`config.mk`:
```
export PLATFORM = asap7
export DESIGN_NAME = axis_vid_gen
export DESIGN_NICKNAME = d
export VERILOG_FILES = /design/src/rtl/vid_gen_pkg.sv /design/src/rtl/vid_gen_pix.sv /design/src/rtl/axis_vid_gen.sv
export SDC_FILE = /design/constraint.sdc
export NUM_CORES = 1
export LEC_CHECK = 0
export BUFFER_PORTS_ARGS = -buffer_cell BUFx2_ASAP7_75t_R
export CAP_MARGIN = 30
export CORE_MARGIN = 3
export CORE_UTILIZATION = 50
export CORNER = TC
export CTS_CLUSTER_DIAMETER = 25
export CTS_CLUSTER_SIZE = 28
export DETAILED_ROUTE_END_ITERATION = 6
export MAX_ROUTING_LAYER = M5
export PLACE_DENSITY = 0.72
export SLEW_MARGIN = 20
export SYNTH_ARGS = -nofsm -noshare
export SYNTH_HDL_FRONTEND = slang
export SYNTH_SLANG_ARGS = --single-unit
```
`constraint.sdc`:
```
# times in ps, capacitances in fF
create_clock -name clk -period 640 [get_ports clk]
set_clock_uncertainty 10 [all_clocks]
set_input_delay 128 -clock clk [delete_from_list [all_inputs] [get_ports clk]]
set_output_delay 128 -clock clk [all_outputs]
set_load 1 [all_outputs]
```
`src/rtl/vid_gen_pkg.sv`:
```
// Shared encodings for the AXI4-Stream video test-pattern generator.
package vid_gen_pkg;

  typedef enum logic [1:0] {
    ST_IDLE   = 2'd0,
    ST_ACTIVE = 2'd1,
    ST_HBLANK = 2'd2,
    ST_VBLANK = 2'd3
  } state_e;

  localparam logic [1:0] MODE_HRAMP = 2'd0;
  localparam logic [1:0] MODE_VRAMP = 2'd1;
  localparam logic [1:0] MODE_CHK   = 2'd2;
  localparam logic [1:0] MODE_CONST = 2'd3;

endpackage

```
`src/rtl/vid_gen_pix.sv`:
```
// Combinational single-pixel pattern generator: (mode, x, y, const_val) -> pixel.
module vid_gen_pix
  import vid_gen_pkg::*;
#(
  parameter int PIX_BITS = 8,
  parameter int X_W      = 10,
  parameter int Y_W      = 9,
  parameter int CHK_LOG2 = 3
) (
  input  logic [1:0]          mode,
  input  logic [X_W-1:0]      x,
  input  logic [Y_W-1:0]      y,
  input  logic [PIX_BITS-1:0] const_val,
  output logic [PIX_BITS-1:0] pix
);

  logic x_bit;
  logic y_bit;

  // Square index parity; coordinates narrower than the square size are always in square 0.
  if (CHK_LOG2 < X_W) begin : g_xbit
    assign x_bit = x[CHK_LOG2];
  end else begin : g_xbit_zero
    assign x_bit = 1'b0;
  end

  if (CHK_LOG2 < Y_W) begin : g_ybit
    assign y_bit = y[CHK_LOG2];
  end else begin : g_ybit_zero
    assign y_bit = 1'b0;
  end

  always_comb begin
    pix = const_val;
    case (mode)
      MODE_HRAMP: pix = PIX_BITS'(x);
      MODE_VRAMP: pix = PIX_BITS'(y);
      MODE_CHK:   pix = (x_bit ^ y_bit) ? {PIX_BITS{1'b1}} : {PIX_BITS{1'b0}};
      default:    pix = const_val;
    endcase
  end

endmodule

```
`src/rtl/axis_vid_gen.sv`:
```
// AXI4-Stream video test-pattern generator with line/frame blanking and backpressure.
// Optional VID_GEN_FRAME_TAG_EN: pixel 0 of each start-of-frame beat carries frame_cnt.
module axis_vid_gen
  import vid_gen_pkg::*;
#(
  parameter int WDT       = 640,
  parameter int HGT       = 480,
  parameter int PIX_BITS  = 8,
  parameter int PPC       = 4,
  parameter int HBLK      = 64,
  parameter int VBLK      = 16,
  parameter int CHK_LOG2  = 3,
  parameter int TDEST_VAL = 0
) (
  input  logic                       clk,
  input  logic                       rst_n,
  input  logic                       enb,
  input  logic [1:0]                 mode,
  input  logic [PIX_BITS-1:0]        const_val,
  output logic                       tvalid,
  input  logic                       tready,
  output logic                       tuser,
  output logic                       tlast,
  output logic [PIX_BITS*PPC-1:0]    tdata,
  output logic [3:0]                 tdest,
  output logic [PIX_BITS*PPC/8-1:0]  tkeep,
  output logic                       busy,
  output logic [15:0]                frame_cnt,
  output logic                       frame_done
);

  localparam int X_W     = (WDT > 1) ? $clog2(WDT) : 1;
  localparam int Y_W     = (HGT > 1) ? $clog2(HGT) : 1;
  localparam int BLK_MAX = (HBLK > VBLK) ? HBLK : VBLK;
  localparam int BLK_W   = (BLK_MAX > 1) ? $clog2(BLK_MAX) : 1;
  localparam int DW      = PIX_BITS * PPC;

  localparam logic [X_W-1:0]   X_LAST    = X_W'(WDT - PPC);
  localparam logic [Y_W-1:0]   Y_LAST    = Y_W'(HGT - 1);
  localparam logic [BLK_W-1:0] HBLK_LAST = BLK_W'((HBLK > 0) ? HBLK - 1 : 0);
  localparam logic [BLK_W-1:0] VBLK_LAST = BLK_W'((VBLK > 0) ? VBLK - 1 : 0);

  state_e                state_q, state_d;
  logic [X_W-1:0]        x_q, x_d;
  logic [Y_W-1:0]        y_q, y_d;
  logic [BLK_W-1:0]      blk_q, blk_d;
  logic [15:0]           frame_cnt_q, frame_cnt_d;
  logic [1:0]            mode_q, mode_d;
  logic [PIX_BITS-1:0]   const_q, const_d;
  logic                  tvalid_q, tvalid_d;
  logic                  tuser_q, tuser_d;
  logic                  tlast_q, tlast_d;
  logic [DW-1:0]         tdata_q, tdata_d;
  logic                  busy_q, busy_d;
  logic                  frame_done_q, frame_done_d;

  logic                  line_end;
  logic                  vblank_end;
  logic                  start;

  logic [X_W-1:0]        pix_x [PPC];
  logic [PIX_BITS-1:0]   pix   [PPC];

  always_ff @(posedge clk or negedge rst_n) begin
    if (!rst_n) begin
      state_q      <= ST_IDLE;
      x_q          <= '0;
      y_q          <= '0;
      blk_q        <= '0;
      frame_cnt_q  <= '0;
      mode_q       <= '0;
      const_q      <= '0;
      tvalid_q     <= 1'b0;
      tuser_q      <= 1'b0;
      tlast_q      <= 1'b0;
      tdata_q      <= '0;
      busy_q       <= 1'b0;
      frame_done_q <= 1'b0;
    end else begin
      state_q      <= state_d;
      x_q          <= x_d;
      y_q          <= y_d;
      blk_q        <= blk_d;
      frame_cnt_q  <= frame_cnt_d;
      mode_q       <= mode_d;
      const_q      <= const_d;
      tvalid_q     <= tvalid_d;
      tuser_q      <= tuser_d;
      tlast_q      <= tlast_d;
      tdata_q      <= tdata_d;
      busy_q       <= busy_d;
      frame_done_q <= frame_done_d;
    end
  end

  always_comb begin
    state_d      = state_q;
    x_d          = x_q;
    y_d          = y_q;
    blk_d        = blk_q;
    frame_cnt_d  = frame_cnt_q;
    mode_d       = mode_q;
    const_d      = const_q;
    frame_done_d = 1'b0;
    line_end     = 1'b0;
    vblank_end   = 1'b0;
    start        = 1'b0;

    case (state_q)
      ST_IDLE: begin
        if (enb) start = 1'b1;
      end
      ST_ACTIVE: begin
        if (tready) begin
          if (x_q == X_LAST) begin
            x_d = '0;
            if (HBLK > 0) begin
              state_d = ST_HBLANK;
              blk_d   = '0;
            end else begin
              line_end = 1'b1;
            end
          end else begin
            x_d = x_q + X_W'(PPC);
          end
        end
      end
      ST_HBLANK: begin
        if (blk_q == HBLK_LAST) line_end = 1'b1;
        else                    blk_d    = blk_q + BLK_W'(1);
      end
      ST_VBLANK: begin
        if (blk_q == VBLK_LAST) vblank_end = 1'b1;
        else                    blk_d      = blk_q + BLK_W'(1);
      end
      default: state_d = ST_IDLE;
    endcase

    // Zero-length blanking collapses into the event that would have entered it.
    if (line_end) begin
      if (y_q == Y_LAST) begin
        y_d = '0;
        if (VBLK > 0) begin
          state_d = ST_VBLANK;
          blk_d   = '0;
        end else begin
          vblank_end = 1'b1;
        end
      end else begin
        y_d     = y_q + Y_W'(1);
        state_d = ST_ACTIVE;
      end
    end

    if (vblank_end) begin
      frame_done_d = 1'b1;
      frame_cnt_d  = frame_cnt_q + 16'd1;
      if (enb) start   = 1'b1;
      else     state_d = ST_IDLE;
    end

    // mode/const_val are sampled only at frame start and held for the whole frame.
    if (start) begin
      state_d = ST_ACTIVE;
      x_d     = '0;
      y_d     = '0;
      mode_d  = mode;
      const_d = const_val;
    end
  end

  for (genvar k = 0; k < PPC; k++) begin : g_pix
    assign pix_x[k] = x_d + X_W'(k);

    vid_gen_pix #(
      .PIX_BITS (PIX_BITS),
      .X_W      (X_W),
      .Y_W      (Y_W),
      .CHK_LOG2 (CHK_LOG2)
    ) u_pix (
      .mode      (mode_d),
      .x         (pix_x[k]),
      .y         (y_d),
      .const_val (const_d),
      .pix       (pix[k])
    );
  end

  // Outputs are computed from next-state values so they are registered yet line up with the state.
  always_comb begin
    tvalid_d = (state_d == ST_ACTIVE);
    tuser_d  = tvalid_d && (x_d == '0) && (y_d == '0);
    tlast_d  = tvalid_d && (x_d == X_LAST);
    busy_d   = (state_d != ST_IDLE);
    tdata_d  = '0;
    if (tvalid_d) begin
      for (int k = 0; k < PPC; k++) begin
        tdata_d[k*PIX_BITS +: PIX_BITS] = pix[k];
      end
    end
`ifdef VID_GEN_FRAME_TAG_EN
    if (tuser_d) tdata_d[PIX_BITS-1:0] = PIX_BITS'(frame_cnt_d);
`endif
  end

  assign tvalid     = tvalid_q;
  assign tuser      = tuser_q;
  assign tlast      = tlast_q;
  assign tdata      = tdata_q;
  assign busy       = busy_q;
  assign frame_cnt  = frame_cnt_q;
  assign frame_done = frame_done_q;
  assign tdest      = 4'(TDEST_VAL);
  assign tkeep      = '1;

endmodule

```
`asap7_excerpts/config.mk`:
```
# Excerpt of asap7/config.mk
# The design's config.mk overrides what is set with ?=.
export DONT_USE_CELLS          = *x1p*_ASAP7* *xp*_ASAP7*
export DONT_USE_CELLS          += SDF* ICG*
export IO_PLACER_H             ?= M4
export IO_PLACER_V             ?= M5
export PLACE_DENSITY ?= 0.60
export MIN_ROUTING_LAYER       ?= M2
export MIN_CLK_ROUTING_LAYER   ?= M4
export MAX_ROUTING_LAYER       ?= M7
```
`asap7_excerpts/tech.lef`:
```
# Excerpt of asap7/lef/asap7_tech_1x_201209.lef
LAYER M1
  TYPE ROUTING ;
  DIRECTION VERTICAL ;
  PITCH 0.036 ;
  WIDTH 0.018 ;
END M1
LAYER M2
  TYPE ROUTING ;
  DIRECTION HORIZONTAL ;
  WIDTH 0.018 ;
  PITCH 0.045 0.036 ;
END M2
LAYER M3
  TYPE ROUTING ;
  DIRECTION VERTICAL ;
  PITCH 0.036 ;
  WIDTH 0.018 ;
END M3
LAYER M4
  TYPE ROUTING ;
  DIRECTION HORIZONTAL ;
  PITCH 0.048 ;
  WIDTH 0.024 ;
END M4
LAYER M5
  TYPE ROUTING ;
  DIRECTION VERTICAL ;
  PITCH 0.048 ;
  WIDTH 0.024 ;
END M5
LAYER M6
  TYPE ROUTING ;
  DIRECTION HORIZONTAL ;
  PITCH 0.064 ;
  WIDTH 0.032 ;
END M6
LAYER M7
  TYPE ROUTING ;
  DIRECTION VERTICAL ;
  PITCH 0.064 ;
  WIDTH 0.032 ;
  TYPE ROUTING ;
  DIRECTION VERTICAL ;
END M7
# Excerpt of asap7/lef/asap7sc7p5t_28_R_1x_220121a.lef
SITE asap7sc7p5t
  CLASS CORE ;
  SIZE 0.054 BY 0.270 ;
END asap7sc7p5t
```
`asap7_excerpts/setRC.tcl`:
```
# Excerpt of asap7/setRC.tcl
# kohm/um and fF/um, for estimates until the routed wires are extracted.
set_layer_rc -layer M2 -resistance 4.62311E-02 -capacitance 1.84542E-01
set_layer_rc -layer M3 -resistance 3.63251E-02 -capacitance 1.53955E-01
set_layer_rc -layer M4 -resistance 2.03083E-02 -capacitance 1.89434E-01
set_layer_rc -layer M5 -resistance 1.93005E-02 -capacitance 1.71593E-01
set_layer_rc -layer M6 -resistance 1.18619E-02 -capacitance 1.76146E-01
set_layer_rc -layer M7 -resistance 1.25311E-02 -capacitance 1.47030E-01
set_wire_rc -signal -resistance 3.23151E-02 -capacitance 1.73323E-01
set_wire_rc -clock -resistance 5.13971E-02 -capacitance 1.44549E-01
```
`asap7_excerpts/cells.lib`:
```
/* An excerpt, not the whole library; the values are those that the flow read. Cells: for some kinds
   of gate, the type with the most total area after synthesis of run 1. It also covers part of the
   worst setup path after layout of run 1. Some of that path's arcs have their delay table, with
   only the index points near the path's slews and loads. All files have the units and conditions of
   the first. Everything else is left out. */
/* asap7/lib/NLDM/asap7sc7p5t_INVBUF_RVT_TT_nldm_220122.lib.gz */
library (asap7sc7p5t_INVBUF_RVT_TT_nldm_211120) {
  delay_model : table_lookup;
  capacitive_load_unit (1,ff);
  leakage_power_unit : "1pW";
  time_unit : "1ps";
  voltage_unit : "1V";
  nom_temperature : 25;
  nom_voltage : 0.7;
  operating_conditions (PVT_0P7V_25C) {
    process : 1;
    temperature : 25;
    voltage : 0.7;
  }
  lu_table_template (delay_template_7x7_x1) {
    variable_1 : input_net_transition;
    variable_2 : total_output_net_capacitance;
  }
  cell (INVx1_ASAP7_75t_R) {
    area : 0.04374;
    pin (Y) {
      direction : output;
      function : "!A";
      timing () {
        related_pin : "A";
        timing_sense : negative_unate;
        timing_type : combinational;
        cell_fall (delay_template_7x7_x1) {
          index_1 ("40, 80");
          index_2 ("2.88, 5.76");
          values ( \
            "24.5832, 35.049", \
            "33.1966, 47.1425" \
          );
        }
      }
    }
    pin (A) {
      direction : input;
      capacitance : 0.619928;
    }
  }
}
/* asap7/lib/NLDM/asap7sc7p5t_OA_RVT_TT_nldm_211120.lib.gz */
library (asap7sc7p5t_OA_RVT_TT_nldm_211120) {
  lu_table_template (delay_template_7x7_x1) {
    variable_1 : input_net_transition;
    variable_2 : total_output_net_capacitance;
  }
  cell (OA21x2_ASAP7_75t_R) {
    area : 0.10206;
    leakage_power () {
      value : 177.822;
    }
    pin (Y) {
      direction : output;
      function : "(A1 * B) + (A2 * B)";
    }
    pin (A1) {
      direction : input;
      capacitance : 0.554684;
    }
    pin (A2) {
      direction : input;
      capacitance : 0.584891;
    }
    pin (B) {
      direction : input;
      capacitance : 0.572654;
    }
  }
  cell (OA31x2_ASAP7_75t_R) {
    area : 0.2187;
    pin (Y) {
      direction : output;
      function : "(A1 * B1) + (A2 * B1) + (A3 * B1)";
      timing () {
        related_pin : "A1";
        timing_sense : positive_unate;
        timing_type : combinational;
        cell_fall (delay_template_7x7_x1) {
          index_1 ("40, 80, 160");
          index_2 ("11.52, 23.04");
          values ( \
            "50.7221, 69.6559", \
            "55.977, 75.1984", \
            "63.3555, 82.7643" \
          );
        }
      }
    }
    pin (A1) {
      direction : input;
      capacitance : 0.881756;
    }
    pin (A2) {
      direction : input;
      capacitance : 0.886317;
    }
    pin (A3) {
      direction : input;
      capacitance : 1.06364;
    }
    pin (B1) {
      direction : input;
      capacitance : 0.5018;
    }
  }
}
/* asap7/lib/NLDM/asap7sc7p5t_SEQ_RVT_TT_nldm_220123.lib */
library (asap7sc7p5t_SEQ_RVT_TT_nldm_220123) {
  lu_table_template (delay_template_7x7) {
    variable_1 : input_net_transition;
    variable_2 : total_output_net_capacitance;
  }
  cell (DFFASRHQNx1_ASAP7_75t_R) {
    area : 0.37908;
    leakage_power () {
      value : 288.555;
    }
    pin (QN) {
      direction : output;
      function : "IQN";
      timing () {
        related_pin : "CLK";
        timing_sense : non_unate;
        timing_type : rising_edge;
        cell_fall (delay_template_7x7) {
          index_1 ("10, 20, 40");
          index_2 ("2.88, 5.76");
          values ( \
            "68.9454, 82.3745", \
            "72.3062, 85.7377", \
            "77.9739, 91.4094" \
          );
        }
      }
    }
    pin (CLK) {
      direction : input;
      capacitance : 0.462899;
    }
    pin (D) {
      direction : input;
      capacitance : 0.561679;
    }
    pin (RESETN) {
      direction : input;
      capacitance : 0.73979;
    }
    pin (SETN) {
      direction : input;
      capacitance : 1.07945;
    }
    ff (IQN,IQNN) {
      clear : "!SETN";
      clocked_on : "CLK";
      next_state : "!D";
      preset : "!RESETN";
    }
  }
}
/* asap7/lib/NLDM/asap7sc7p5t_SIMPLE_RVT_TT_nldm_211120.lib.gz */
library (asap7sc7p5t_SIMPLE_RVT_TT_nldm_211120) {
  lu_table_template (delay_template_7x7_x1) {
    variable_1 : input_net_transition;
    variable_2 : total_output_net_capacitance;
  }
  cell (NAND2x1_ASAP7_75t_R) {
    area : 0.08748;
    pin (Y) {
      direction : output;
      function : "(!A) + (!B)";
      timing () {
        related_pin : "A";
        timing_sense : negative_unate;
        timing_type : combinational;
        cell_rise (delay_template_7x7_x1) {
          index_1 ("40, 80, 160");
          index_2 ("2.88, 5.76");
          values ( \
            "32.1452, 43.7216", \
            "43.9521, 58.3469", \
            "60.5689, 80.4883" \
          );
        }
      }
    }
    pin (A) {
      direction : input;
      capacitance : 0.990183;
    }
    pin (B) {
      direction : input;
      capacitance : 0.990331;
    }
  }
  cell (NOR3x1_ASAP7_75t_R) {
    area : 0.16038;
    pin (Y) {
      direction : output;
      function : "(!A * !B * !C)";
      timing () {
        related_pin : "C";
        timing_sense : negative_unate;
        timing_type : combinational;
        cell_rise (delay_template_7x7_x1) {
          index_1 ("10, 20");
          index_2 ("0.72, 1.44, 2.88");
          values ( \
            "13.4877, 16.3987, 22.1315", \
            "15.7965, 18.8082, 24.5645" \
          );
        }
      }
    }
    pin (A) {
      direction : input;
      capacitance : 1.31584;
    }
    pin (B) {
      direction : input;
      capacitance : 1.27821;
    }
    pin (C) {
      direction : input;
      capacitance : 1.2352;
    }
  }
  cell (OR2x2_ASAP7_75t_R) {
    area : 0.08748;
    pin (Y) {
      direction : output;
      function : "(A) + (B)";
      timing () {
        related_pin : "B";
        timing_sense : positive_unate;
        timing_type : combinational;
        cell_fall (delay_template_7x7_x1) {
          index_1 ("40, 80");
          index_2 ("11.52, 23.04, 46.08");
          values ( \
            "52.54, 71.5134, 109.112", \
            "61.4608, 80.6826, 118.15" \
          );
        }
      }
    }
    pin (A) {
      direction : input;
      capacitance : 0.506717;
    }
    pin (B) {
      direction : input;
      capacitance : 0.520764;
    }
  }
  cell (OR4x1_ASAP7_75t_R) {
    area : 0.10206;
    pin (Y) {
      direction : output;
      function : "(A) + (B) + (C) + (D)";
      timing () {
        related_pin : "D";
        timing_sense : positive_unate;
        timing_type : combinational;
        cell_fall (delay_template_7x7_x1) {
          index_1 ("20, 40, 80");
          index_2 ("0.72, 1.44, 2.88, 5.76, 11.52");
          values ( \
            "39.549, 43.6281, 50.2253, 61.2706, 80.98", \
            "42.9612, 47.0284, 53.5922, 64.6341, 84.3385", \
            "47.8582, 52.0525, 58.8766, 70.0989, 89.9795" \
          );
        }
      }
    }
    pin (A) {
      direction : input;
      capacitance : 0.596175;
    }
    pin (B) {
      direction : input;
      capacitance : 0.551855;
    }
    pin (C) {
      direction : input;
      capacitance : 0.547777;
    }
    pin (D) {
      direction : input;
      capacitance : 0.567232;
    }
  }
  cell (XNOR2x2_ASAP7_75t_R) {
    area : 0.16038;
    leakage_power () {
      value : 236.537;
    }
    pin (Y) {
      direction : output;
      function : "(A * B) + (!A * !B)";
    }
    pin (A) {
      direction : input;
      capacitance : 0.972655;
    }
    pin (B) {
      direction : input;
      capacitance : 0.940348;
    }
  }
}
```
# Yosys cells after proc, flatten, opt, wreduce, memory -nomap -nowiden
# Index checks and enable logic that the tools add are counted.
dict set report totals {
  output_inout_bits 61
  register_bits 90
  ram_bits 0
  inputBits 14
  romBits 0
  latch_bits 0
  memories 0
  word_cells 85
}
dict set report classes {
  magnitude_cmp 0
  reduce_logical 8
  addsub 7
  n_mux 42
  eq_ne 11
  div_mod_pow 0
  n_mul 0
  n_bitwise 4
  n_shift 0
}
# operator n
set op_table {}
lappend op_table {{$pmux 8 s3} 4}
lappend op_table {{$mux 10} 4}
lappend op_table {{$mux 8} 5}
lappend op_table {{$mux 6} 6}
lappend op_table {{$mux 32} 1}
lappend op_table {{$mux 9} 3}
lappend op_table {{$eq 10x10->1 const B} 2}
lappend op_table {{$mux 2} 9}
lappend op_table {{$pmux 6 s3} 1}
lappend op_table {{$add 16x1->16 const B} 1}
lappend op_table {{$add 8x2->8 const B} 2}
lappend op_table {{$add 10x3->10 const B} 1}
lappend op_table {{$logic_not 10->1} 1}
lappend op_table {{$add 9x1->9 const B} 1}
lappend op_table {{$eq 9x9->1 const B} 1}
lappend op_table {{$logic_not 9->1} 1}
lappend op_table {{$mux 1} 9}
lappend op_table {{$add 8x1->8 const B} 1}
lappend op_table {{$add 6x1->6 const B} 1}
lappend op_table {{$eq 2x1->1 const B} 3}
lappend op_table {{$eq 2x2->1 const B} 3}
lappend op_table {{$eq 6x4->1 const B} 1}
lappend op_table {{$eq 6x6->1 const B} 1}
lappend op_table {{$logic_not 2->1} 2}
lappend op_table {{other kinds (3)} 8}

# Logic depth before layout (Yosys ltp)
# Gate-level depths: netlist of run 1.
dict set report logic_depth {
  ltp_word 11
  depth_mapped 11
  depth_no_buf 8
}

# Hierarchy
# A second synthesis of run 1 with hierarchy kept.
dict set report unflattened {
  hier_cells 606
  hier_area_um2 83.879
}
# mod area_each_um2 seq_area_each_um2 cells_each instances
set modules_own_cells {}
lappend modules_own_cells {axis_vid_gen 68.191 34.117 466 1}
lappend modules_own_cells {vid_gen_pix 3.922 0.000 35 4}

# Worst setup path before layout of run 1
# OpenSTA, ideal clock, no wires.
dict set report synth_timing {
  path_type {register -> register}
  from {register blk_q[0]}
  to {register frame_cnt_q[15] (netlist: frame_cnt[15])}
  path_slack_ps 206.9
  arrival_time_ps 414.5
  setup_ps 8.6
  path_buffers 1
  period_less_slack_ps 433.1
  required_time_ps 621.4
  path_stages_with_launch 9
  cell_sequence {DFFASRHQNx1 OR4x1 BUFx3 OR5x1 OR5x1 OR5x1 OR4x1 NOR2x1 XNOR2x2}
}
dict set report synth_via {
  elab_chain_len 3
}
# item line
set synth_lines {}
lappend synth_lines {{from (decl)} axis_vid_gen.sv:46} ;# logic [BLK_W-1:0] blk_q, blk_d;
lappend synth_lines {{from (signal assigned)} axis_vid_gen.sv:83} ;# blk_q <= blk_d;
lappend synth_lines {{$eq 6x4->1} axis_vid_gen.sv:133} ;# if (blk_q == VBLK_LAST) vblank_end = 1'b1;
lappend synth_lines {{$mux 1} axis_vid_gen.sv:133}
lappend synth_lines {{$mux 1} axis_vid_gen.sv:109} ;# case (state_q)
lappend synth_lines {{to (signal assigned)} axis_vid_gen.sv:84} ;# frame_cnt_q <= frame_cnt_d;
lappend synth_lines {{to (decl)} axis_vid_gen.sv:47} ;# logic [15:0] frame_cnt_q, frame_cnt_d;
# Every way passes these cells.
# A chain may end at the register's enable or synchronous reset.

# Worst setup path after layout of run 1
dict set report layout_timing {
  from {register blk_q[0]}
  to {register tuser_q (netlist: tuser)}
}
dict set report layout_via {
  elab_cells_between_ends 19
  cone_classes {3 x eq/ne; 12 x mux; 4 x reduce/logical}
}
# item line
set layout_rtl {}
lappend layout_rtl {{$eq 6x4->1} axis_vid_gen.sv:133}
lappend layout_rtl {{$mux 1} axis_vid_gen.sv:133}
lappend layout_rtl {{$mux 1} axis_vid_gen.sv:109}
lappend layout_rtl {{$mux 1} axis_vid_gen.sv:155} ;# if (vblank_end) begin
lappend layout_rtl {{$mux 10} axis_vid_gen.sv:163} ;# if (start) begin
lappend layout_rtl {{named net g_pix[0].u_pix.x[4]} vid_gen_pix.sv:11} ;# input logic [X_W-1:0] x,
lappend layout_rtl {{$logic_not 10->1} axis_vid_gen.sv:192} ;# tuser_d = tvalid_d && (x_d == '0) && (y_d == '0);
lappend layout_rtl {{$logic_and 1x1->1 (2 in series)} axis_vid_gen.sv:192}
lappend layout_rtl {{named net tuser_d} axis_vid_gen.sv:51} ;# logic tuser_q, tuser_d;
lappend layout_rtl {{to (signal assigned)} axis_vid_gen.sv:88} ;# tuser_q <= tuser_d;
lappend layout_rtl {{to (decl)} axis_vid_gen.sv:51}
# The timed path passes the listed nets, and every way through them passes these cells.

# Cells and area after synthesis of run 1, for the excerpt's cell types
# cell n total_area_um2
set synth_cell_usage {}
lappend synth_cell_usage {DFFASRHQNx1 90 34.117}
lappend synth_cell_usage {OA21x2 47 4.797}
lappend synth_cell_usage {XNOR2x2 26 4.170}
lappend synth_cell_usage {INVx1 78 3.412}
lappend synth_cell_usage {OA31x2 12 2.624}
lappend synth_cell_usage {NAND2x1 19 1.662}
lappend synth_cell_usage {OR4x1 16 1.633}
lappend synth_cell_usage {OR2x2 11 0.962}
lappend synth_cell_usage {NOR3x1 4 0.642}
lappend synth_cell_usage {{other types (24)} 229 22.234}
lappend synth_cell_usage {total 532 76.253}

# Worst setup path after layout of run 1, arc by arc
# Extracted parasitics: loads include the wires, and delays are computed at the effective capacitance, not at the whole load.
dict set report layout_path_start {
  path_type {register -> register}
  launch_clock_arrival_ps 64.7
}
# cell pins edges wire_delay_in_ps in_slew_ps load_cap_fF cell_delay_ps out_arrival_ps
set layout_arcs {}
lappend layout_arcs {DFFASRHQNx1 {CLK -> QN} {rise -> fall} 0.0 25.1 4.93 83.1 147.8}
lappend layout_arcs {OR4x1 {D -> Y} {fall -> fall} 0.3 53.9 7.45 72.0 220.0}
lappend layout_arcs {OA31x2 {A1 -> Y} {fall -> fall} 0.7 61.7 11.72 52.5 273.3}
lappend layout_arcs {OR2x2 {B -> Y} {fall -> fall} 2.2 50.5 30.18 81.1 356.6}
lappend layout_arcs {NAND2x1 {A -> Y} {fall -> rise} 11.1 122.4 3.49 56.3 424.0}
lappend layout_arcs {INVx1 {A -> Y} {rise -> fall} 0.2 62.5 3.53 32.1 456.4}
lappend layout_arcs {OR4x1 {D -> Y} {fall -> fall} 0.3 38.5 0.68 42.5 499.2}
lappend layout_arcs {OR4x1 {C -> Y} {fall -> fall} 0.1 13.6 1.48 42.0 541.2}
lappend layout_arcs {NOR3x1 {C -> Y} {fall -> rise} 0.1 19.6 0.64 15.4 556.7}
dict set report layout_path_end {
  arrival_time_ps 556.7
  required_time_ps 677.2
  path_slack_ps 120.4
}

==> results.toml, run 1 <==
[synthesis]
syn-instance-count = 532
yosysWarnings = 1
ys_seq_area_frac = 0.447
ys_types = 33
synth_area_sq_um = 76.3
synth_top_area_cell = "DFFASRHQNx1"
synth-seq-cells = 90
synthTopCellsByArea = "DFFASRHQNx1, OA21x2, XNOR2x2, INVx1, AO21x1"
syn_area_per_cell_sq_um = 0.143
synth_top_area_frac = 0.447

[hold_path]
min-delay-start = "const_q[2]$_DFF_PN0_"
hold_path_class = "reg2reg"

[sta]
max-slew-margin-rel = 0.341
fmax_ghz = 1.92
finalHoldViolCount = 0
min_period_ps = 520
rsz0062_at_grt = "no"
final.setup.tns_ps = 0
finalSetupViolCount = 0
tightestPinTransition_ps = 211
fin_crit_sh = 0.812
layout_setup_ws_ps = 120
drv_slew = 0

[cells_and_area]
drive_gt1_frac = 0.331
layout.nets = 691
area_growth_pct = 15.0
fill_cells = 818
n_antenna_cell = 0

[critical_path]
cp.required_ps = 677
cp_max_fo = 37
crit-reg2reg-launch = "blk_q[0]$_DFF_PN0_"
cp_num_buf_inv = 1
crit_chain = "OR4x1 > OA31x2 > OR2x2 > NAND2x1 > INVx1 > OR4x1 > OR4x1 > NOR3x1"
slowest_delay_ps = 83
startpoint = "blk_q[0]$_DFF_PN0_"
path_common_cell = "OR4x1"
crit_arrival_ps = 557
crit_family = "simple AND/OR/NAND/NOR gates"
crit_path_start_kind = "flip-flop"
crit_slowest_cell = "DFFASRHQNx1"
path_class = "reg2reg"
endpoint_kind = "flip-flop"

[place]
placement.io_buffers = 66
dp_hpwl_microns = 1280
place_ws_ps = 125
gp_congestion = 0.647

[clocking]
cts_root_buf = "BUFx4"
htree_num_levels = 3
clock-sinks = 90
clock_latency_ps = 66
path_clk_slew_ps = 25
clockBufferDepth = 2
cts_setup_buffers = 0
cts_buffers = 9
cts-resized-gates = 0
tritoncts = "built"
cts_hold_buf = 0

[pwr]
p_per_area_nw_per_um2 = 8770
ir_drop_mv = 2.78
p_leak_nw = 61.9

[job]
drv_cap = 0

[route]
wirelength_microns = 1610
via_per_inst = 6.88
vias = 5298
first_iter_violations = 140
remaining_drc_errors = 0
antenna_left = 0
drt-wirelength-per-cell_microns = 2.08
dr.pass1.iters = 4

[global_routing]
grt_overflow = 0
first_global_vias = 4706
grt_max_degree = 66
grtUsageTotal = 0.0739
grt_pass1_wl_microns = 2510

[floorplan]
die_h_microns = 18.3
chipWidth_microns = 18.3
coreArea_sq_um = 146
start_util = 0.521
die_area_sq_um = 337
io_pins = 75
rows = 44

[outcome]
outcome = "finished clean"
power by group:
group	total [W]	switching (W)	internal [W]
combinational	0.000429	0.000213	0.000216
sequential	0.000240	0.0000342	0.000206
clock	0.0000995	0.0000521	0.0000474
worst reg2reg max path, stage delays in order (launching register included):
cell and delay, ps:
DFFASRHQNx1 83, OR4x1 72, OA31x2 53, OR2x2 83, NAND2x1 67, INVx1 32, OR4x1 43, OR4x1 42
NOR3x1 16
kinds of logic after synthesis:
family | Yosys count | synth area share
buffers and inverters | 112 | 0.0772
other | 2 | 0.00115
xor gates and xnor gates | 32 | 0.0673
and+or+nand+nor | 158 | 0.196
AOI/OAI and AO/OA | 138 | 0.211
DFF | 90 | 0.447
cells in the final DEF, fill, tap and decap left out, types with 3 or more instances in the layout:
| master | n |
|---|---|
| OR5x1 | 7 |
| TIEHIx1 | 94 |
| OAI21x1 | 15 |
| NOR3x1 | 4 |
| AO21x1 | 35 |
| BUFx2 | 68 |
| AND5x1 | 3 |
| NOR2x1 | 15 |
| XOR2x2 | 6 |
| INVx1 | 78 |
| OA21x2 | 47 |
| BUFx3 | 5 |
| OA31x2 | 12 |
| BUFx4 | 9 |
| TIELOx1 | 4 |
| OR2x2 | 11 |
| OA211x2 | 8 |
| OR3x1 | 28 |
| AO22x1 | 6 |
| OR4x1 | 16 |
| NAND2x1 | 19 |
| AND3x1 | 15 |
| AO32x1 | 5 |
| XNOR2x2 | 26 |
| AND2x2 | 25 |
| AND4x1 | 13 |
| AOI21x1 | 5 |
| DFFASRHQNx1 | 90 |
layout make-up:
| class | count | area (sq um) | share of cell area |
|---|---|---|---|
| Multi-Input combinational cell | 328 | 36.2 | 0.412 |
| Sequential cell | 90 | 34.1 | 0.389 |
| Timing Repair Buffer | 71 | 5.32 | 0.0607 |
| Tie cell | 98 | 4.29 | 0.0489 |
| Inverter | 79 | 3.47 | 0.0396 |
| Tap cell | 88 | 2.57 | 0.0293 |
| Clock buffer | 15 | 1.69 | 0.0193 |
| Clock inverter | 1 | 0.0729 | 0.000831 |
final timing paths:
| kind | end | slack [ps] | cells past startpoint |
|---|---|---|---|
| min reg2reg | const_q[2]$_DFF_PN0_ | 57 | 2 |
| min in group asynchronous | tdata[16]$_DFF_PN0_ | 75 | 1 |
| max in group asynchronous | x_q[7]$_DFF_PN0_ | 418 | 2 |
| min | const_q[2]$_DFF_PN0_ | 57 | 2 |
| max reg2reg | tuser$_DFF_PN0_ | 120 | 8 |
| max | tuser$_DFF_PN0_ | 120 | 8 |
synth_stat cells (all sizes together):
| cell | instances |
|---|---|
| INV | 79 |
| AO21 | 35 |
| AND4 | 13 |
| NAND2 | 19 |
| OAI22 | 1 |
| OA22 | 1 |
| OR2 | 11 |
| OR4 | 16 |
| AO31 | 2 |
| XNOR2 | 26 |
| AND3 | 15 |
| NOR2 | 15 |
| AOI211 | 1 |
| OAI21 | 15 |
| OA21 | 47 |
| NOR3 | 4 |
| OR3 | 28 |
| XOR2 | 6 |
| AND2 | 25 |
| AND5 | 3 |
| OA211 | 8 |
| AO22 | 6 |
| BUF | 33 |
| NAND3 | 2 |
| TIEHI | 1 |
| OR5 | 7 |
| DFFASRHQN | 90 |
| AO32 | 5 |
| AOI21 | 5 |
| OA31 | 12 |
| TIELO | 1 |
sequential cells by signal, summed over array words and instances, names as in the netlist:
signal / count
tvalid: 1
tuser: 1
tlast: 1
const_q: 8
blk_q: 6
state_q: 2
busy: 1
tdata: 32
y_q: 9
x_q: 10
frame_cnt: 16
frame_done: 1
mode_q: 2
metrics by stage:
stage,total power [W],utilization,instances,cell area [sq um],hold slack [ps]
CTS,0.000773,0.599,770,87.7,57.1
global route,0.000802,0.599,770,87.7,58.4
detailed placement,0.000675,0.587,754,85.9,58.0
floorplan,0.000601,-,628,80.5,55.6
finish,0.000769,0.599,770,87.7,57.0
global placement,0.000668,0.586,753,85.8,57.1
routing by layer:
metal / track usage / wire, microns / up-vias
M2: 0.123 / 615 / 2922
M6: - / 0 / 0
M1: - / - / 1993
M3: 0.114 / 779 / 330
M4: 0.0230 / 170 / 53
M7: - / 0 / -
M5: 0.0145 / 41 / 0
(Power assumes the default switching activity.)
==> inputs of run 2 (changes only) <==
--- a/config.mk
+++ b/config.mk
@@ -5,6 +5,7 @@
 export SDC_FILE = /design/constraint.sdc
 export NUM_CORES = 1
 export LEC_CHECK = 0
+export ABC_AREA = 1
 export BUFFER_PORTS_ARGS = -buffer_cell BUFx2_ASAP7_75t_R
 export CAP_MARGIN = 30
 export CORE_MARGIN = 3
@@ -14,7 +15,7 @@
 export CTS_CLUSTER_SIZE = 28
 export DETAILED_ROUTE_END_ITERATION = 6
 export MAX_ROUTING_LAYER = M5
-export PLACE_DENSITY = 0.72
+export PLACE_DENSITY = 0.74
 export SLEW_MARGIN = 20
 export SYNTH_ARGS = -nofsm -noshare
 export SYNTH_HDL_FRONTEND = slang
==> constraint.sdc (replaced) <==
# times in ps, capacitances in fF
create_clock -name clk -period 475 [get_ports clk]
set_clock_uncertainty 10 [all_clocks]
set_input_delay 95 -clock clk [delete_from_list [all_inputs] [get_ports clk]]
set_output_delay 95 -clock clk [all_outputs]
set_load 1 [all_outputs]
==> run 2 against run 1 <==
Maximum frequency increased by 14%. Via count increased by 8.9%. Register-to-register slack got worse by 100 ps. Largest power group unchanged. Critical path depth increased by 2. Clock power increased by 33%. Synthesized cell count increased by 23%. Clock-buffer cell count unchanged. Non-clock buffer count increased by 7. Die area increased by 9.8%.
==> results.toml, run 2 <==
[critical_path]
crit_path_start_kind = "flip-flop"
crit-reg2reg-launch = "state_q[1]$_DFF_PN0_"
cp.required_ps = 510
rr_worst_depth = 10
crit_arrival_ps = 490
path_class = "reg2reg"
cp_max_fo = 9
endpoint_kind = "flip-flop"
r2r_end = "tdata[7]$_DFF_PN0_"
r2r_slack_ps = 20

[floorplan]
rows = 48
chipWidth_microns = 19.2
io_pins = 75
die_h_microns = 19.2
die_area_sq_um = 370
start_util = 0.513
coreArea_sq_um = 171

[global_routing]
first_global_vias = 5403
grt_max_degree = 47
grt_pass1_wl_microns = 2850
grtUsageTotal = 0.0772
grt_overflow = 0

[route]
remaining_drc_errors = 0
first_iter_violations = 78
antenna_left = 0
dr.pass1.iters = 4
vias = 5767
wirelength_microns = 1770
via_per_inst = 6.30
drt-wirelength-per-cell_microns = 1.93

[synthesis]
synth_area_sq_um = 87.5
synth_xor_area_frac = 0.0385
synth_common_cells = "INVx1, DFFASRHQNx1, NOR2x1"
synth_compound_area_frac = 0.175
syn_area_per_cell_sq_um = 0.134
ys_types = 29
synth.most_common_cell = "INVx1"
syn-instance-count = 654
ys_seq_area_frac = 0.390
synth-seq-cells = 90
synthFlopType = "DFFASRHQNx1"
yosysWarnings = 1
synth_top_area_frac = 0.390
synthTopCellsByArea = "DFFASRHQNx1, NOR2x1, AOI21x1, NAND2x1, NAND3x1"
async_flop_share = 1.00
synth_comb_area_leader = "simple AND/OR/NAND/NOR gates"
synthSimpleGateAreaFrac = 0.312
synth_top_area_cell = "DFFASRHQNx1"
synthAdderAreaFrac = 0

[cells_and_area]
final_cell_area_sq_um = 100
n_antenna_cell = 0
drive_gt1_frac = 0.202
final_cell_mix = "INVx1, TIEHIx1, DFFASRHQNx1, NOR2x1, BUFx2"
fin_cells = 916
layout.nets = 829
area_growth_pct = 14.4
final_core_util = 0.587
largest_register_ffs = 32
final_common_cell = "INVx1"

[place]
gp_congestion = 0.664
placement.io_buffers = 66
place_area_sq_um = 98.3
place_inst = 899
dp_hpwl_microns = 1460

[sta]
max-slew-margin-rel = 0.534
drv_slew = 0
fmax_ghz = 2.20
tightestPinTransition_ps = 149
rsz0062_at_grt = "no"
final.setup.tns_ps = 0
finalSetupViolCount = 0
min_period_ps = 455
finalHoldViolCount = 0
fin_crit_sh = 0.957

[pwr]
ir_drop_mv = 3.26
p_per_area_nw_per_um2 = 8620
p_leak_nw = 69.9
p_total_w = 0.000864

[clocking]
cts_root_buf = "BUFx4"
cts-resized-gates = 0
tritoncts = "built"
clock-sinks = 90
path_clk_slew_ps = 26
htree_num_levels = 3
clock_latency_ps = 66
cts_hold_buf = 0
clockBufferDepth = 2
cts_buffers = 9

[outcome]
outcome = "finished clean"

[job]
drv_cap = 0

[hold_path]
hold_path_class = "in2async"
[run 2: cells by family after synthesis]
kind of cell	count (synthesis)
AOI/OAI and AO/OA	139
xor gates and xnor gates	21
buffers and inverters	142
DFF	90
other	2
and+or+nand+nor	260
[run 2: worst max path at each step]
stage | startpoint | to | slack [ps] | depth (start not counted)
2_1_floorplan | state_q[0]$_DFF_PN0_ | tdata[30]$_DFF_PN0_ | 66 | 13
3_3_place_gp | state_q[0]$_DFF_PN0_ | tdata[26]$_DFF_PN0_ | 32 | 10
3_5_place_dp | state_q[0]$_DFF_PN0_ | tdata[22]$_DFF_PN0_ | 22 | 11
4_1_cts | state_q[0]$_DFF_PN0_ | tdata[22]$_DFF_PN0_ | 21 | 11
5_1_grt | state_q[1]$_DFF_PN0_ | tdata[7]$_DFF_PN0_ | 4 | 10
6_report | state_q[1]$_DFF_PN0_ | tdata[7]$_DFF_PN0_ | 20 | 10
[run 2: per-stage QoR]
stage                     hold WS, ps  worst slack [ps]
final                            31.9              20.4
after global routing             32.9              4.12
after CTS                        35.2              21.2
after detailed placement         56.5              22.5
after global placement           55.3              31.8
after floorplan                  52.7              66.0
[run 2: layout make-up]
class	instances	area, sq um
timing repair buffer	78	6.11
tie	98	4.29
fill	921	70.6
multi-input combinational	420	45.9
tap	96	2.80
clock inverter	1	0.0875
inverter	118	5.23
sequential	90	34.1
clock buffer	15	1.59
[run 2: critical path, stage by stage, from the launching register on]
cell         delay (ps)
DFFASRHQNx1          86
NOR2x2               33
INVx1                30
OAI21x1              43
BUFx3                43
NAND3x1              19
NAND2x2              29
NAND2x1              30
OR3x1                59
AND2x2               34
AOI21x1              12
[run 2: repair_timing]
action	4_1_cts	5_1_grt
setup buffers	0	1
endpoints found under the hold margin	0	0
endpoints found under the setup margin	0	1
[run 2: per-layer routing]
| metal | global-route usage | wire, microns | vias to the layer above |
|---|---|---|---|
| M3 | 0.119 | 876 | 305 |
| M2 | 0.134 | 652 | 3142 |
| M7 | - | 0 | - |
| M5 | 0.0132 | 45 | 0 |
| M1 | - | - | 2266 |
| M6 | - | 0 | 0 |
| M4 | 0.0216 | 190 | 54 |
[run 2: where the power goes]
part / switching [W] / leakage [nW] / internal, W
registers: 0.0000337 / 13.3 / 0.000208
logic: 0.000326 / 54.6 / 0.000163
clock network: 0.0000728 / 2.00 / 0.0000591
==> inputs of run 3 (changes only) <==
--- a/config.mk
+++ b/config.mk
@@ -8,14 +8,15 @@
 export ABC_AREA = 1
 export BUFFER_PORTS_ARGS = -buffer_cell BUFx2_ASAP7_75t_R
 export CAP_MARGIN = 30
+export CORE_ASPECT_RATIO = 1.2
 export CORE_MARGIN = 3
-export CORE_UTILIZATION = 50
+export CORE_UTILIZATION = 25
 export CORNER = TC
 export CTS_CLUSTER_DIAMETER = 25
 export CTS_CLUSTER_SIZE = 28
 export DETAILED_ROUTE_END_ITERATION = 6
 export MAX_ROUTING_LAYER = M5
-export PLACE_DENSITY = 0.74
+export PLACE_DENSITY = 0.44
 export SLEW_MARGIN = 20
 export SYNTH_ARGS = -nofsm -noshare
 export SYNTH_HDL_FRONTEND = slang
==> run 3 against run 2 <==
Sequential share of layout area shrank 0.90 points. First-iteration DRC count is 6.4% higher. Cell area up 2.7%. Sequential cell count stayed put. Core utilization fell by 29 points. Critical path type unchanged. Largest cell class unchanged.
==> results.toml, run 3 (synthesis gave the netlist of run 2 again) <==
[cells_and_area]
final_cell_area_sq_um = 103
area_growth_pct = 17.6
n_antenna_cell = 0
layout.nets = 840
drive_gt1_frac = 0.213
largest_register_ffs = 32
final_core_util = 0.299
final_common_cell = "INVx1"
final_cell_mix = "INVx1, TIEHIx1, DFFASRHQNx1, NOR2x1, NAND2x1"
multi_input_area_sq_um = 45.9
register_area_sq_um = 34.1
fill_cells = 1703
fin_cells = 981

[global_routing]
grtUsageTotal = 0.0556
first_global_vias = 5409
grt_max_degree = 53
grt_overflow = 0
grt_pass1_wl_microns = 3230

[critical_path]
crit_path_start_kind = "flip-flop"
startpoint = "blk_q[0]$_DFF_PN0_"
slowest_delay_ps = 85
r2r_end = "tdata[13]$_DFF_PN0_"
path_class = "reg2reg"
crit_family = "simple AND/OR/NAND/NOR gates"
path_common_cell = "NOR2x2"
crit_arrival_ps = 482
crit_slowest_cell = "DFFASRHQNx1"
endpoint_kind = "flip-flop"
crit-reg2reg-launch = "blk_q[0]$_DFF_PN0_"
crit_chain = "NOR2x2 > NAND2x2 > NOR2x2 > AOI21x1 > NOR2x2 > BUFx6f > NOR2x1 > AO21x1 > NAND2x1 > NAND2x1 > NOR2x1 > AOI21x1"
cp_num_buf_inv = 1
cp_max_fo = 17
cp.required_ps = 514
cp_num_cells = 12
r2r_slack_ps = 32
rr_worst_depth = 12
endpoint = "tdata[13]$_DFF_PN0_"

[clocking]
htree_num_levels = 3
clockBufferDepth = 2
path_clk_slew_ps = 28
cts_buffers = 9
clock-sinks = 90
cts_hold_buf = 0
cts_root_buf = "BUFx4"
tritoncts = "built"
cts-resized-gates = 0
clock_latency_ps = 68
cts_setup_buffers = 0

[sta]
finalHoldViolCount = 0
fmax_ghz = 2.26
rsz0062_at_grt = "no"
drv_slew = 0
max-slew-margin-rel = 0.502
final.setup.tns_ps = 0
tightestPinTransition_ps = 159
fin_crit_sh = 0.932
min_period_ps = 443
finalSetupViolCount = 0

[route]
vias = 5824
dr.max_layer_used = "M5"
antenna_left = 0
first_iter_violations = 83
dr.pass1.iters = 4
drt-wirelength-per-cell_microns = 2.19
via_per_inst = 5.94
dr_wl_m3_microns = 1050
m2_length_microns = 926
route.m4.wl_microns = 118
remaining_drc_errors = 0
wirelength_microns = 2150

[pwr]
p_leak_nw = 72.2
p_per_area_nw_per_um2 = 8650
ir_drop_mv = 1.84

[floorplan]
coreArea_sq_um = 344
die_h_microns = 26.5
chipWidth_microns = 23.1
io_pins = 75
die_area_sq_um = 612
start_util = 0.254
rows = 75

[job]
drv_cap = 0

[outcome]
outcome = "finished clean"

[place]
placement.io_buffers = 66
place_inst = 965
gp_congestion = 0.591
place_area_sq_um = 101
dp_hpwl_microns = 1730

[hold_path]
hold_path_class = "in2async"
-- run 3: area by class of cell --
type,instances,area share
Sequential cell,90,0.332
Tap cell,150,0.0425
Tie cell,98,0.0417
Clock inverter,5,0.00411
Inverter,118,0.0509
Timing Repair Buffer,89,0.0699
Clock buffer,11,0.0129
Multi-Input combinational cell,420,0.447
-- run 3: worst register-to-register path: cells and delay by family (launching register included) --
family	cells	stage delay, ps
flops	1	85
compound gates	3	92
buf+inv	1	32
simple gates	8	205
-- run 3: per-stage QoR --
step	power, W	setup slack [ps]	hold slack (ps)
2_1_floorplan	0.000669	66.0	52.7
3_3_place_gp	0.000763	28.3	55.7
3_5_place_dp	0.000762	31.6	56.3
4_1_cts	0.000902	30.2	31.6
5_1_grt	0.000935	10.6	23.7
6_report	0.000890	32.4	28.7
-- run 3: worst min-delay path by stage --
stage / endpoint / startpoint / cells after the start / slack, ps
global route: tdata[7]$_DFF_PN0_ / rst_n / 1 / 24
CTS: tdata[6]$_DFF_PN0_ / rst_n / 1 / 32
detailed placement: blk_q[2]$_DFF_PN0_ / blk_q[2]$_DFF_PN0_ / 1 / 56
global placement: const_q[6]$_DFF_PN0_ / const_q[6]$_DFF_PN0_ / 3 / 56
finish: tdata[7]$_DFF_PN0_ / rst_n / 1 / 29
floorplan: blk_q[2]$_DFF_PN0_ / blk_q[2]$_DFF_PN0_ / 1 / 53
-- run 3: report_power, final --
part	internal (W)	total [W]	switching, W
clock	0.0000569	0.000139	0.0000824
combinational	0.000175	0.000508	0.000333
sequential	0.000208	0.000243	0.0000352
total	0.000440	0.000890	0.000451
-- run 3: routing by layer --
metal,global-route usage,vias to the layer above
M1,-,2288
M6,-,0
M3,0.0847,151
M4,0.0140,50
M2,0.0975,3335
M7,-,-
M5,0.0112,0
